[config.mk]
export PLATFORM = ihp-sg13g2
export DESIGN_NAME = fetch_pc_unit_flat
export DESIGN_NICKNAME = d
export VERILOG_FILES = /design/src/rtl/fetch_pc_unit_if.sv /design/src/rtl/fetch_pc_unit.sv /design/src/flat_wrapper.sv
export SDC_FILE = /design/constraint.sdc
export NUM_CORES = 1
export LEC_CHECK = 0
export ABC_AREA = 1
export BUFFER_PORTS_ARGS = -buffer_cell sg13g2_buf_2
export CAP_MARGIN = 40
export CORE_MARGIN = 24
export CORE_UTILIZATION = 54
export CTS_BUF_LIST = sg13g2_buf_4 sg13g2_buf_8
export DETAILED_ROUTE_END_ITERATION = 7
export GPL_TIMING_DRIVEN = 0
export HOLD_SLACK_MARGIN = 0.12
export PLACE_DENSITY = 0.83
export SYNTH_ARGS = -nofsm -noshare
export SYNTH_HDL_FRONTEND = slang
export SYNTH_SLANG_ARGS = --single-unit
[constraint.sdc]
create_clock -name clk -period 3.5 [get_ports clk]
set_clock_uncertainty 0.05 [all_clocks]
set_input_delay 0.175 -clock clk [delete_from_list [all_inputs] [get_ports clk]]
set_output_delay 0.175 -clock clk [all_outputs]
set_load 0.02 [all_outputs]
[src/rtl/fetch_pc_unit_if.sv]
// rtl/fetch_pc_unit_if.sv - instruction memory fetch handshake
interface fetch_pc_unit_if;
  logic        imem_req;
  logic [31:0] imem_addr;
  logic        imem_ready;
  logic [31:0] imem_rdata;

  modport master (output imem_req, imem_addr, input imem_ready, imem_rdata);
  modport slave  (input imem_req, imem_addr, output imem_ready, imem_rdata);
endinterface

[src/rtl/fetch_pc_unit.sv]
// rtl/fetch_pc_unit.sv - PC register, imem fetch sequencer and next-PC selection
module fetch_pc_unit #(
  parameter logic [31:0] RESET_PC      = 32'h0000_0000,
  parameter int          FETCH_TIMEOUT = 16
) (
  input  logic                   clk,
  input  logic                   rst_n,
  fetch_pc_unit_if.master        mem,
  output logic [31:0]            instr,
  output logic                   instr_valid,
  output logic [31:0]            pc,
  output logic [31:0]            link_addr,
  input  logic                   jump,
  input  logic                   beq,
  input  logic                   bne,
  input  logic                   jr,
  input  logic                   alu_zero,
  input  logic [31:0]            rs_data,
  input  logic                   exec_done,
  output logic                   err,
  output logic [1:0]             err_code
);

  localparam int            CW       = $clog2(FETCH_TIMEOUT + 1);
  localparam logic [CW-1:0] CNT_LAST = CW'(FETCH_TIMEOUT - 1);

  typedef enum logic [1:0] {
    S_FETCH = 2'd0,
    S_EXEC  = 2'd1,
    S_ERR   = 2'd2
  } state_t;

  state_t        state;
  state_t        state_nxt;
  logic [CW-1:0] wait_cnt;
  logic [31:0]   pc4;
  logic [31:0]   br_offset;
  logic [31:0]   next_pc;
  logic          br_taken;
  logic          jr_bad;

  assign pc4       = pc + 32'd4;
  assign br_offset = {{14{instr[15]}}, instr[15:0], 2'b00};
  assign br_taken  = (beq & alu_zero) | (bne & ~alu_zero);
  assign jr_bad    = jr & (rs_data[1:0] != 2'b00);

  always_comb begin
    next_pc = pc4;
    if (jr)
      next_pc = rs_data;
    else if (jump)
      next_pc = {pc4[31:28], instr[25:0], 2'b00};
    else if (br_taken)
      next_pc = pc4 + br_offset;
  end

  always_ff @(posedge clk or negedge rst_n) begin
    if (!rst_n)
      state <= S_FETCH;
    else
      state <= state_nxt;
  end

  // A ready on the final count cycle takes priority over the timeout.
  always_comb begin
    state_nxt = state;
    case (state)
      S_FETCH: begin
        if (mem.imem_ready)
          state_nxt = S_EXEC;
        else if (wait_cnt == CNT_LAST)
          state_nxt = S_ERR;
      end
      S_EXEC: begin
        if (exec_done)
          state_nxt = jr_bad ? S_ERR : S_FETCH;
      end
      S_ERR:   state_nxt = S_ERR;
      default: state_nxt = S_ERR;
    endcase
  end

  always_comb begin
    mem.imem_req  = (state == S_FETCH);
    instr_valid   = (state == S_EXEC);
    err           = (state == S_ERR);
    mem.imem_addr = pc;
    link_addr     = pc4;
  end

  always_ff @(posedge clk or negedge rst_n) begin
    if (!rst_n) begin
      pc       <= RESET_PC;
      instr    <= 32'd0;
      wait_cnt <= '0;
      err_code <= 2'b00;
    end else begin
      case (state)
        S_FETCH: begin
          if (mem.imem_ready) begin
            instr    <= mem.imem_rdata;
            wait_cnt <= '0;
          end else if (wait_cnt == CNT_LAST) begin
            err_code <= 2'b01;
          end else begin
            wait_cnt <= wait_cnt + CW'(1);
          end
        end
        S_EXEC: begin
          if (exec_done) begin
            if (jr_bad)
              err_code <= 2'b10;
            else
              pc <= next_pc;
          end
        end
        default: ;
      endcase
    end
  end

endmodule
[src/flat_wrapper.sv]
// flat-port wrapper written by rule: the top's interface ports become plain ports
module fetch_pc_unit_flat 
#(
  parameter logic [31:0] RESET_PC      = 32'h0000_0000,
  parameter int          FETCH_TIMEOUT = 16
)
  (clk, rst_n, instr, instr_valid, pc, link_addr, jump, beq, bne, jr, alu_zero, rs_data, exec_done, err, err_code, mem_imem_req, mem_imem_addr, mem_imem_ready, mem_imem_rdata);
  fetch_pc_unit_if mem_i ();
  input  logic clk;
  input  logic rst_n;
  output logic [31:0] instr;
  output logic instr_valid;
  output logic [31:0] pc;
  output logic [31:0] link_addr;
  input  logic jump;
  input  logic beq;
  input  logic bne;
  input  logic jr;
  input  logic alu_zero;
  input  logic [31:0] rs_data;
  input  logic exec_done;
  output logic err;
  output logic [1:0] err_code;
  output wire logic [$bits(mem_i.imem_req)-1:0] mem_imem_req;
  output wire logic [$bits(mem_i.imem_addr)-1:0] mem_imem_addr;
  input wire logic [$bits(mem_i.imem_ready)-1:0] mem_imem_ready;
  input wire logic [$bits(mem_i.imem_rdata)-1:0] mem_imem_rdata;
  assign mem_imem_req = mem_i.imem_req;
  assign mem_imem_addr = mem_i.imem_addr;
  assign mem_i.imem_ready = mem_imem_ready;
  assign mem_i.imem_rdata = mem_imem_rdata;
  fetch_pc_unit #(.RESET_PC(RESET_PC), .FETCH_TIMEOUT(FETCH_TIMEOUT)) u_core (.clk(clk), .rst_n(rst_n), .mem(mem_i), .instr(instr), .instr_valid(instr_valid), .pc(pc), .link_addr(link_addr), .jump(jump), .beq(beq), .bne(bne), .jr(jr), .alu_zero(alu_zero), .rs_data(rs_data), .exec_done(exec_done), .err(err), .err_code(err_code));
endmodule
==> results.yml <==
detailed_routing:
  wl_metal2_mm: 15.3
  dr.pass1.iters: 5
  drtIter0Drc: 655
  ant_nets: 0
  wl_per_cell_um: 27.9
  dr_wl_metal3_mm: 14.2
  drc: 0
  wirelength_mm: 32.5
  vias: 6885
  wl_metal4_mm: 2.91
  viasPerCell: 5.91
worst_setup_path:
  rr_worst_depth: 37
  critPathLaunch: "u_core.mem.imem_addr[2]"
  reg2reg_slack_ns: -0.01
  r2r-end: "u_core.mem.imem_addr[31]"
  critPathKind: "flop to flop"
  critPathMaxStageDelay_ns: 0.21
  cp_max_fo: 5
  critPathLaunchType: "flop"
  crit_required_ns: 3.68
  critPathCaptureType: "flop"
  slowest_stage: "dfrbpq_2"
  r2r_start: "u_core.mem.imem_addr[2]"
  cp.arrival_ns: 3.70
  crit_top_cell: "nand2_2"
die:
  start_util_pct: 56.4
  nWellTaps: 0
  dieHeight_um: 182
  chipWidth_um: 182
  io_pins: 206
  design.core.area_sq_um: 17100
  die_area_sq_um: 33100
  rows: 34
cts:
  clk_latency_ns: 0.35
  cts_root_buffer: "buf_4"
  clk_pin_slew_ns: 0.04
  cts_tree: "done"
  h-tree-depth: 4
  cts.sinks: 73
  cts_buffers: 17
  cts_buffer_depth: 2
synth:
  syn_avg_cell_area_sq_um: 12.6
  synthSimpleGateAreaFrac_pct: 25.5
  synth_xor_xnor_area_share_pct: 6.75
  synth_fp_nets: 842
  synth_seq_cells: 73
  syn_area_sq_um: 9670
  yosysUniqueCellTypes: 31
  synth.mux.area_fraction_pct: 3.00
  yosysWarnings: 1
  ys_seq_area_share_pct: 37.0
  synth_comb_area_leader: "simple AND/OR/NAND/NOR gates"
  synth_cells: 769
  synth_compound_area_share_pct: 15.9
finish:
  fin_util_pct: 81.2
  syn_to_final_growth_pct: 43.9
  final_cell_mix: "buf_2, buf_1, inv_1, nor2_1, nand2_1"
  diodes: 0
  multi_input_area_sq_um: 5070
  drive_gt1_share_pct: 25.7
  num-fill-cells: 686
  regArea_sq_um: 3580
  finalNonFillerCells: 1164
  final_common_cell: "buf_2"
  nets: 1232
timing:
  drv_slew: 0
  holdWs_ns: 0.137
  fin_crit_ns: 3.51
  max_freq_mhz: 285
  setup-violations-final: 1
  slew-limit-headroom_pct: 88.1
  finalWorstSetupSlack_ns: -0.0133
  period_share_pct: 100
  rsz0062_at_grt: "yes"
  fanout_violations: 1
  tightest_slew_ns: 0.298
  hold_viol_final: 0
placement:
  placedCellCount: 1012
  gp_congestion: 0.592
  port_buffers: 203
  place.detailed.hpwl_mm: 23.3
global_routing:
  track_usage_pct: 12.5
  grt_max_degree: 17
  grt_pass1_wl_mm: 46.2
  grt_overflow: 0
  antenna_found_initial: 0
  grt_pass1_vias: 6291
power:
  p_leak_nw: 322
  max-vdd-ir-drop_uv: 15400
  power.total_mw: 5.82
  power_density_nw_per_um2: 419
status:
  status: "finished, violations left"
  violations: "fanout limit, setup timing"
min_path:
  hold_class: "input port to asynchronous set/reset pin"
job:
  maxCapViolCount: 0
==> synth_stat cells, drive strengths merged <==
cell type | count | area, sq um
inv | 120 | 664
nand2 | 107 | 813
nor2 | 94 | 711
dfrbpq | 73 | 3580
buf | 64 | 490
a21oi | 62 | 562
o21ai | 58 | 526
nand3 | 43 | 390
xnor2 | 37 | 537
mux2 | 16 | 290
a221oi | 15 | 218
nand2b | 14 | 127
a22oi | 13 | 141
nor3 | 11 | 136
nor2b | 9 | 88.9
xor2 | 8 | 116
a21o | 7 | 88.9
nand3b | 6 | 76.2
and2 | 5 | 45.4
nand4 | 4 | 43.5
and3 | 1 | 12.7
nor4 | 1 | 10.9
or2 | 1 | 9.07
==> worst max-delay path, delay by kind of cell (launching register included) <==
kind,cells,cell delay (ns)
xor gates and xnor gates,2,0.35
buffers and inverters,7,0.46
DFF,1,0.21
and+or+nand+nor,28,2.35
==> per-stage QoR <==
stage	worst slack, ns	cell area (sq um)	TNS [ns]
detailed placement	-0.111	11800	-0.189
CTS	0.00607	13400	0
floorplan	0.175	9670	0
global route	-0.209	13900	-1.11
finish	-0.0133	13900	-0.0133
global placement	-0.0424	11500	-0.0424
==> how the worst max path moves through the flow <==
| stage | endpoint | slack, ns |
|---|---|---|
| 2_1_floorplan | u_core.mem.imem_addr[31] | 0.17 |
| 6_report | u_core.mem.imem_addr[31] | -0.01 |
| 5_1_grt | u_core.mem.imem_addr[31] | -0.21 |
| 3_3_place_gp | u_core.mem.imem_addr[31] | -0.04 |
| 3_5_place_dp | u_core.mem.imem_addr[31] | -0.11 |
| 4_1_cts | u_core.mem.imem_addr[31] | 0.006 |
==> area by class of cell <==
type	instances	share of cell area (%)
buffer	63	3.35
clock buffer	17	2.82
clock inverter	7	0.274
inverter	120	4.81
multi-input combinational	512	36.5
sequential	73	25.7
timing repair buffer	372	26.6
==> per-layer routing <==
layer	global-route usage [%]	part of all wire [%]	vias to the layer above
Metal1	-	-	3291
Metal2	30.5	47	3164
Metal3	19.8	44	411
Metal4	1.06	9.0	19
Metal5	0	0.36	-
==> registers in the layout (all words and copies together), names as in the netlist <==
register / flops
u_core.mem.imem_addr: 32
u_core.wait_cnt: 5
u_core.err_code: 2
u_core.instr: 32
u_core.state: 2
==> report_power, final <==
| part | total [mW] | internal (mW) | switching [mW] |
|---|---|---|---|
| sequential | 1.88 | 1.66 | 0.215 |
| combinational | 3.34 | 1.34 | 2.00 |
| clock | 0.609 | 0.351 | 0.258 |
| total | 5.82 | 3.35 | 2.48 |
==> what timing repair did <==
| action | 4_1_cts | 5_1_grt |
|---|---|---|
| hold buffers | 66 | 0 |
| setup buffers | 12 | 53 |
| gates resized for setup | 3 | 41 |
| endpoints found under the hold margin | 67 | 0 |
| endpoints found under the setup margin | 7 | 14 |
| pin swaps | 7 | 34 |
| gates cloned | 0 | 0 |
==> cells by family (layout without fill, tap and decap cells) <==
| kind of cell | count (synthesis) | count (layout) |
|---|---|---|
| xor gates and xnor gates | 45 | 45 |
| DFF | 73 | 73 |
| buffers and inverters | 184 | 579 |
| muxes | 16 | 16 |
| AOI/OAI and AO/OA | 155 | 155 |
| and+or+nand+nor | 296 | 296 |
Note: power is estimated with default switching activity, not from simulation.
